[src/rtl/mem_bus_arbiter.sv]
// Two-client bus master in front of the tb_memory model: round-robin between
// instruction fetch (16-bit reads) and data (8/16-bit read/write), with timeout abort.
module mem_bus_arbiter #(
    parameter int ADDR_WIDTH     = 16,
    parameter int TIMEOUT_CYCLES = 16
) (
    input  logic                  clk,
    input  logic                  reset,
    input  logic                  if_req,
    input  logic [ADDR_WIDTH-1:0] if_addr,
    output logic [15:0]           if_rdata,
    output logic                  if_ack,
    output logic                  if_err,
    input  logic                  d_req,
    input  logic                  d_we,
    input  logic                  d_sz,
    input  logic [ADDR_WIDTH-1:0] d_addr,
    input  logic [15:0]           d_wdata,
    output logic [15:0]           d_rdata,
    output logic                  d_ack,
    output logic                  d_err,
    output logic                  mem_req_rdwr,
    output logic [ADDR_WIDTH-1:0] mem_addr,
    output logic                  mem_acc_sz,
    output logic                  mem_we_8,
    output logic                  mem_we_16,
    output logic [7:0]            mem_wdata_8,
    output logic [15:0]           mem_wdata_16,
    input  logic [7:0]            mem_rdata_8,
    input  logic [15:0]           mem_rdata_16,
    input  logic                  mem_data_ready
);

    typedef enum logic [1:0] {IDLE, WAIT, DONE} state_t;
    typedef enum logic {GRANT_FETCH, GRANT_DATA} grant_t;

    localparam logic [7:0] LAST_WAIT = 8'(TIMEOUT_CYCLES - 1);

    state_t      state;
    grant_t      last_grant;
    logic [7:0]  wait_cnt;
    logic        pick_fetch;
    logic [15:0] read_value;

    always_comb begin
        pick_fetch = if_req && (!d_req || last_grant == GRANT_DATA);
        read_value = mem_acc_sz ? mem_rdata_16 : {8'h00, mem_rdata_8};
        // the we bits are still held in WAIT, so they identify a write access here
        if (mem_we_8 || mem_we_16)
            read_value = '0;
    end

    always_ff @(posedge clk) begin
        if (reset) begin
            state        <= IDLE;
            last_grant   <= GRANT_DATA;
            wait_cnt     <= '0;
            if_rdata     <= '0;
            if_ack       <= 1'b0;
            if_err       <= 1'b0;
            d_rdata      <= '0;
            d_ack        <= 1'b0;
            d_err        <= 1'b0;
            mem_req_rdwr <= 1'b0;
            mem_addr     <= '0;
            mem_acc_sz   <= 1'b0;
            mem_we_8     <= 1'b0;
            mem_we_16    <= 1'b0;
            mem_wdata_8  <= '0;
            mem_wdata_16 <= '0;
        end else begin
            case (state)
                IDLE: begin
                    if (if_req || d_req) begin
                        wait_cnt     <= '0;
                        mem_req_rdwr <= 1'b1;
                        state        <= WAIT;
                        if (pick_fetch) begin
                            last_grant   <= GRANT_FETCH;
                            mem_addr     <= if_addr;
                            mem_acc_sz   <= 1'b1;
                            mem_we_8     <= 1'b0;
                            mem_we_16    <= 1'b0;
                            mem_wdata_8  <= '0;
                            mem_wdata_16 <= '0;
                        end else begin
                            last_grant   <= GRANT_DATA;
                            mem_addr     <= d_addr;
                            mem_acc_sz   <= d_sz;
                            mem_we_8     <= d_we & ~d_sz;
                            mem_we_16    <= d_we & d_sz;
                            mem_wdata_8  <= d_wdata[7:0];
                            mem_wdata_16 <= d_wdata;
                        end
                    end
                end
                WAIT: begin
                    if (mem_data_ready || wait_cnt == LAST_WAIT) begin
                        mem_req_rdwr <= 1'b0;
                        mem_we_8     <= 1'b0;
                        mem_we_16    <= 1'b0;
                        state        <= DONE;
                        if (last_grant == GRANT_FETCH) begin
                            if_ack   <= 1'b1;
                            if_err   <= ~mem_data_ready;
                            if_rdata <= mem_data_ready ? read_value : '0;
                        end else begin
                            d_ack    <= 1'b1;
                            d_err    <= ~mem_data_ready;
                            d_rdata  <= mem_data_ready ? read_value : '0;
                        end
                    end else begin
                        wait_cnt <= wait_cnt + 8'd1;
                    end
                end
                DONE: begin
                    if_ack <= 1'b0;
                    if_err <= 1'b0;
                    d_ack  <= 1'b0;
                    d_err  <= 1'b0;
                    state  <= IDLE;
                end
                default: state <= IDLE;
            endcase
        end
    end

endmodule

[config.mk]
export PLATFORM = asap7
export DESIGN_NAME = mem_bus_arbiter
export DESIGN_NICKNAME = d
export VERILOG_FILES = /design/src/rtl/mem_bus_arbiter.sv
export SDC_FILE = /design/constraint.sdc
export NUM_CORES = 1
export LEC_CHECK = 0
export ABC_AREA = 1
export BUFFER_PORTS_ARGS = -buffer_cell BUFx4_ASAP7_75t_R
export CORE_MARGIN = 1
export CORE_UTILIZATION = 48
export CORNER = TC
export CTS_BUF_LIST = BUFx8_ASAP7_75t_R
export CTS_CLUSTER_DIAMETER = 30
export DETAILED_ROUTE_END_ITERATION = 7
export GPL_TIMING_DRIVEN = 0
export PLACE_DENSITY = 0.81
export SETUP_SLACK_MARGIN = 30.0
export SYNTH_ARGS = -nofsm -noshare
export SYNTH_HDL_FRONTEND = slang
export SYNTH_SLANG_ARGS = --single-unit
[constraint.sdc]
# times in ps, capacitances in fF
create_clock -name clk -period 620 [get_ports clk]
set_input_delay 62 -clock clk [delete_from_list [all_inputs] [get_ports clk]]
set_output_delay 62 -clock clk [all_outputs]
set_load 0.5 [all_outputs]
==> reports/metrics.yaml, run 1 <==
rr_startpoint: "state[0]"
hold_buffers: 0
r2r-end: "wait_cnt[2]"
leakage_nw: 80.5
die_h_um: 13.5
power_frac_clock_pct: 29.4
coreArea_um2: 129
crit_type: "register to register"
synth_ff_type: "DFFHQNx1"
rows: 42
hp-class: "primary input to register"
synthTopCellsByCount: "INVx1, DFFHQNx1, AOI21x1, OAI21x1, NAND2x1"
cts.clk_slew.worst_paths_ps: 17
slew_violations: 0
worst-path-max-fanout: 9
arrival_ps: 329
grt_overflow: 0
power_density_nw_per_um2: 4490
hold_violations: 0
synth-warning-count: 1
clockBufferDepth: 2
syn_nets: 577
slew_headroom_pct: 63.7
ys_top_cells_by_area: "DFFHQNx1, AOI21x1, NAND3x1"
max_cap_viol_count: 0
design.final.nets: 746
dieWidth_um: 13.5
cts_num_sinks: 83
hold_end: "mem_wdata_16[15]"
viasPerCell: 6.39
holdPathStages: 2
design.die.area_um2: 181
seqCellArea_um2: 24.2
nFillCells: 680
period_needed_ps: 283
ys_seq_area_share_pct: 38.4
fin_crit_sh_pct: 45.7
p_comb_share_pct: 24.4
syn_area_per_cell_um2: 0.127
multi_input_area_um2: 31.6
drt-initial-drc-count: 83
cp-end-kind: "register"
routabilityCongestion: 0.579
finalSetupTns_ps: 0
setup_viol: 0
synthMostInstantiatedCell: "INVx1"
synth.top_cell.area_share_pct: 38.4
timing.fmax_mhz: 3530
rr_worst_depth: 7
ios: 159
worstHoldStart: "d_wdata[15]"
grt_start_max_net_pins: 14
switching_share_pct: 29.0
wl_per_cell_um: 1.83
cp.required_ps: 666
drive_gt1_share_pct: 38.9
power_switching_mw: 0.109
vias: 4826
syn-cell-area_um2: 63.0
postSynthCellCount: 498
rsz0062_at_grt: "false"
grt_pass1_wl_um: 2210
start_util_pct: 48.8
cts_made_buffers: 9
fin_skew_ps: 3.02
ff2ff_setup_slack_ps: 337
synth_area_leader_cell: "DFFHQNx1"
ant_nets: 0
outcome: "finished clean"
dp_hpwl_um: 1150
tightest_slew_ps: 116
ys_ff_latch: 83
drt_wl_total_um: 1380
max-vdd-ir-drop_v: 0.00169
ys_types: 28
tritoncts: "done"
first_pass_iters: 4
startpoint_type: "register"
clock_latency_ps: 54
p_int_mw: 0.266
n_antenna_cell: 0
htree_levels: 3
grt_pass1_vias: 4720
p_seq_share_pct: 46.2
drc: 0
grt_use_total_pct: 9.58
holdWs_ps: 38.2
postCtsSetupBuffers: 0
io_buffers: 158
synth_async_sr_flop_share_pct: 0
clockRootBuffer: "BUFx8"
cts_resized: 0
syn_to_final_growth_pct: 32.7
per-stage QoR:
step / utilization (%) / setup WS (ps) / cells / power, mW / cell area (um2)
after floorplan: - / 363 / 498 / 0.236 / 63.0
after global placement: 63.1 / 344 / 740 / 0.270 / 81.6
after detailed placement: 63.1 / 340 / 740 / 0.271 / 81.6
after CTS: 64.7 / 337 / 755 / 0.377 / 83.6
after global routing: 64.7 / 324 / 755 / 0.385 / 83.6
final: 64.7 / 337 / 755 / 0.375 / 83.6
final cells by class:
cell class | instances | area share [%]
flip-flops and latches | 83 | 29.0
repair buffers | 158 | 19.3
multi-input cells | 284 | 37.8
inverters | 94 | 5.13
clock buffers | 9 | 1.88
plain buffers | 37 | 3.51
clock inverters | 6 | 0.506
well taps | 84 | 2.93
cell usage in the layout (no fill, tap or decap), drive strengths merged:
cell and instances:
AND2 5, AND3 11, AND4 3, AO21 8
AO22 1, AO32 32, AOI21 58, BUF 204
DFFHQN 83, INV 100, NAND2 38, NAND3 32
NOR2 18, OA21 3, OAI21 39, OR2 33
OR4 1, XNOR2 1, XOR2 1
power by group through the flow:
stage / registers, mW / clock network (mW) / logic, mW
6_report: 0.174 / 0.110 / 0.0916
5_1_grt: 0.174 / 0.116 / 0.0958
4_1_cts: 0.174 / 0.111 / 0.0921
3_5_place_dp: 0.179 / 0 / 0.0919
3_3_place_gp: 0.179 / 0 / 0.0911
2_1_floorplan: 0.179 / 0 / 0.0568
critical path: stages, from the launching register on:
cell,delay (ps)
DFFHQNx1,80
INVx3,18
NAND2x2,34
INVx3,22
AOI21x1,59
INVx5,28
NAND2x1,19
AOI21x1,11
flip-flops by register name, summed over array words and instances (netlist names), 2 cells and up:
signal,cells
mem_wdata_8,7
mem_wdata_16,9
d_rdata,16
mem_addr,16
if_rdata,16
state,2
wait_cnt,8
worst max-delay path by stage:
stage	slack, ps	from	depth (start not counted)	endpoint
floorplan	363	wait_cnt[0]	7	wait_cnt[1]
global placement	344	state[0]	7	d_rdata[14]
detailed placement	340	state[0]	7	if_rdata[9]
CTS	337	state[0]	7	wait_cnt[1]
global route	324	state[0]	7	wait_cnt[2]
finish	337	state[0]	7	wait_cnt[2]
cell families (layout without fill, tap and decap cells):
logic type,after synthesis,in the layout,synth area share [%]
flops,83,83,38.4
compound gates,141,141,25.7
simple gates,141,141,23.9
buf+inv,131,304,11.5
xor+xnor,2,2,0.509
per-layer routing:
| metal | part of all wire, % | vias up | routed length, um | GRT usage (%) |
|---|---|---|---|---|
| M6 | 0 | 0 | 0 | 0 |
| M4 | 15 | 72 | 203 | 6.46 |
| M3 | 45 | 294 | 625 | 18.2 |
| M5 | 3.7 | 0 | 51 | 3.18 |
| M2 | 36 | 2500 | 499 | 19.3 |
| M7 | 0 | - | 0 | 0 |
| M1 | - | 1960 | - | - |
Note: power is estimated with default switching activity, not from simulation.
==> inputs of run 2 (changes only) <==
- PLACE_DENSITY: 0.81 -> 0.84
- clock period: 620 -> 240 ps (I/O delays scaled with it)
==> reports/metrics.yaml, run 2 (synthesis results as in run 1) <==
slew_violations: 0
utilization_pct: 68.2
cp-end-kind: "register"
syn_to_final_growth_pct: 39.9
reg_top3: "d_rdata (16), if_rdata (16), mem_addr (16)"
arrival_ps: 279
first_pass_iters: 4
design.final.nets: 788
fin_skew_ps: 3.41
leakage_nw: 87.9
mostFrequentLayoutCell: "BUFx4"
cts.clk_slew.worst_paths_ps: 18
slew_headroom_pct: 77.7
cp.required_ps: 280
power_density_nw_per_um2: 11400
grt_pass1_wl_um: 2350
final_cells: 798
cts_made_buffers: 9
start_util_pct: 48.8
rsz0062_at_grt: "true"
holdWs_ps: 13.6
drt-initial-drc-count: 108
power_frac_clock_pct: 29.1
cp-startpoint: "wait_cnt[0]"
design.die.area_um2: 181
p_int_mw: 0.710
drive_gt1_share_pct: 43.7
numPlacedInstances: 740
worstHoldStart: "d_we"
setup_viol: 0
tritoncts: "done"
dpl_cell_area_um2: 82.0
grt_pass1_vias: 5035
htree_levels: 3
dp_hpwl_um: 1170
clockBufferDepth: 2
top_layer: "M5"
clock_latency_ps: 55
switching_share_pct: 29.3
routabilityCongestion: 0.573
worst-path-max-fanout: 4
grt_use_total_pct: 10.2
p_total_mw: 1.01
crit_type: "register to register"
drt_wl_total_um: 1450
io_buffers: 158
timing.fmax_mhz: 4190
dieWidth_um: 13.5
hold_violations: 0
period_needed_ps: 239
m3_length_um: 693
die_h_um: 13.5
m4_length_um: 190
vias: 5042
max-vdd-ir-drop_v: 0.00498
cts_num_sinks: 83
max_cap_viol_count: 0
drc: 0
outcome: "finished clean"
ios: 159
power_switching_mw: 0.295
grt_overflow: 0
ant_nets: 0
clockRootBuffer: "BUFx8"
p_comb_share_pct: 26.4
n_antenna_cell: 0
rows: 42
rr_startpoint: "wait_cnt[0]"
startpoint_type: "register"
wl_m2_um: 494
wl_per_cell_um: 1.82
hp-class: "primary input to register"
most-common-layout-cells: "BUFx4, INVx1, DFFHQNx1"
tightest_slew_ps: 71.3
viasPerCell: 6.32
final_area_um2: 88.1
nFillCells: 653
p_seq_share_pct: 44.5
fin_crit_sh_pct: 99.5
ff2ff_setup_slack_ps: 1
grt_start_max_net_pins: 15
coreArea_um2: 129
## run 2: cell count changes in the layout (fill, tap and decap cells not counted), sizes merged
cell | previous run | this run
INV | 100 | 101
BUF | 204 | 246
## run 2: through the flow
| stage | setup slack, ps | TNS, ps |
|---|---|---|
| 4_1_cts | -1.72 | -6.96 |
| 5_1_grt | -6.55 | -146 |
| 3_3_place_gp | -32.6 | -796 |
| 3_5_place_dp | -36.8 | -934 |
| 2_1_floorplan | -16.9 | -259 |
| 6_report | 1.22 | 0 |
## run 2: metal layers
metal	global-route usage, %	vias up
M1	-	2045
M2	20.0	2596
M3	20.2	309
M4	6.08	92
M5	4.08	0
M6	0	0
M7	0	-
## run 2: final timing paths
kind | end | cells after the start
setup / recovery | wait_cnt[7] | 7
hold / removal | mem_we_8 | 4
setup reg to reg | wait_cnt[7] | 7
hold reg to reg | if_rdata[7] | 3
## run 2: area by class of cell
class                           instances  area [um2]  area share (%)
Multi-Input combinational cell        284        31.9            36.2
Buffer                                 37        3.35            3.80
Tap cell                               84        2.45            2.78
Inverter                               94        4.34            4.93
Clock buffer                            9        1.57            1.79
Clock inverter                          7       0.539           0.612
Timing Repair Buffer                  200        19.8            22.4
Sequential cell                        83        24.2            27.5
## run 2: worst max-delay path, stage by stage, from the launching register on
cell and delay (ps):
DFFHQNx1 65, NOR2x2 22, AND2x4 24, AOI21x1 18
AOI21x1 36, BUFx3 34, OAI21x1 11, AOI21x1 13
## run 2: power by group through the flow
stage               logic (mW)  clock network, mW  registers [mW]
finish                   0.266              0.292           0.448
global route             0.278              0.307           0.448
CTS                      0.263              0.295           0.448
detailed placement       0.242                  0           0.463
global placement         0.239                  0           0.463
floorplan                0.150                  0           0.462
## run 2: what timing repair did
| item | in CTS | in global routing |
|---|---|---|
| pin swaps | 17 | 9 |
| setup buffers | 23 | 3 |
| hold endpoints to repair | 16 | 0 |
| setup endpoints to repair | 84 | 83 |
| gates resized for setup | 12 | 4 |
| hold buffers | 16 | 0 |
==> inputs of run 3 (changes only) <==
- PLACE_DENSITY: 0.84 -> 0.81
- clock period: 240 -> 310 ps (I/O delays scaled with it)
==> reports/metrics.yaml, run 3 (synthesis results as in run 1) <==
startpoint_type: "register"
nFillCells: 683
fin_crit_sh_pct: 85.2
hp-class: "primary input to register"
seqCellArea_um2: 24.2
leakage_nw: 81.2
most-common-layout-cells: "BUFx4, INVx1, DFFHQNx1"
grt_pass1_vias: 4735
setup_viol: 0
arrival_ps: 312
start_util_pct: 48.8
n_antenna_cell: 0
power_density_nw_per_um2: 8980
mostFrequentLayoutCell: "BUFx4"
clockRootBuffer: "BUFx8"
ant_nets: 0
max_cap_viol_count: 0
first_pass_iters: 4
coreArea_um2: 129
outcome: "finished clean"
viasPerCell: 6.38
switching_share_pct: 29.0
timing.fmax_mhz: 3790
tritoncts: "done"
dp_hpwl_um: 1150
io_buffers: 158
finalSetupTns_ps: 0
cp.required_ps: 357
drt_wl_total_um: 1390
cts_made_buffers: 9
cts.clk_slew.worst_paths_ps: 17
cts_num_sinks: 83
vias: 4837
p_seq_share_pct: 46.1
drive_gt1_share_pct: 39.3
wl_per_cell_um: 1.83
grt_start_max_net_pins: 14
slew_violations: 0
syn_to_final_growth_pct: 33.3
drt-initial-drc-count: 73
multi_input_area_um2: 31.6
slew_headroom_pct: 67.9
reg_top3: "d_rdata (16), if_rdata (16), mem_addr (16)"
grt_pass1_wl_um: 2210
p_comb_share_pct: 24.7
period_needed_ps: 264
rows: 42
dieWidth_um: 13.5
routabilityCongestion: 0.579
final_cells: 758
die_h_um: 13.5
design.final.nets: 749
max-vdd-ir-drop_v: 0.00340
fin_skew_ps: 3.13
rsz0062_at_grt: "false"
clockBufferDepth: 2
design.die.area_um2: 181
grt_use_total_pct: 9.60
tightest_slew_ps: 103
numPlacedInstances: 740
clock_latency_ps: 54
power_switching_mw: 0.218
grt_overflow: 0
p_int_mw: 0.535
hold_violations: 0
cp-end-kind: "register"
htree_levels: 3
drc: 0
power_frac_clock_pct: 29.2
ios: 159
crit_type: "register to register"
worst-path-max-fanout: 10
-- run 3: changes by cell type in the layout (fill, tap and decap cells not counted), sizes merged --
cell and change:
BUF -39, INV -1
-- run 3: cell type report --
class,count,area share (%)
Multi-Input combinational cell,284,37.6
Sequential cell,83,28.8
Timing Repair Buffer,161,19.6
Inverter,94,5.11
Buffer,37,3.54
Tap cell,84,2.92
Clock buffer,9,1.88
Clock inverter,6,0.504
-- run 3: metal layers --
layer	routed length, um	part of all wire [%]	global-route usage, %
M5	51	3.7	3.18
M3	628	45	18.2
M6	0	0	0
M4	202	15	6.46
M2	503	36	19.4
M7	0	0	0
-- run 3: per-stage QoR --
step / power (mW) / area (um2) / hold WS (ps) / setup WS (ps) / util [%]
floorplan: 0.471 / 63.0 / 41.4 / 53.0 / -
global placement: 0.540 / 81.6 / 62.6 / 33.8 / 63.1
detailed placement: 0.542 / 81.6 / 62.9 / 30.1 / 63.1
CTS: 0.757 / 83.9 / 5.92 / 30.5 / 64.9
global route: 0.774 / 84.0 / 4.34 / 34.9 / 65.0
finish: 0.754 / 84.0 / 6.91 / 45.9 / 65.0
-- run 3: worst paths after layout --
path              startpoint          endpoint  slack (ps)  depth (start not counted)
min              d_wdata[15]  mem_wdata_16[15]           7                          2
max              wait_cnt[0]       if_rdata[6]          46                          7
max reg2reg      wait_cnt[0]       if_rdata[6]          46                          7
min reg2reg  mem_wdata_16[8]   mem_wdata_16[8]          63                          2
-- run 3: power by group through the flow --
stage	combinational (mW)	sequential, mW	clock (mW)
2_1_floorplan	0.114	0.357	0
3_3_place_gp	0.182	0.358	0
3_5_place_dp	0.184	0.358	0
4_1_cts	0.187	0.347	0.222
5_1_grt	0.195	0.347	0.232
6_report	0.186	0.347	0.220
-- run 3: what timing repair did --
| item | in CTS | in global routing |
|---|---|---|
| setup buffers | 3 | 0 |
| gates resized for setup | 0 | 4 |
| hold buffers | 0 | 0 |
| setup endpoints to repair | 6 | 29 |
| pin swaps | 1 | 0 |
-- run 3: worst max-delay path: stages (launching register included) --
cell and delay, ps:
DFFHQNx1 67, NOR2x2 30, AND2x4 29, AOI21x1 26, NOR2x2 35, BUFx6f 36, NAND3x1 19, AOI21x1 12
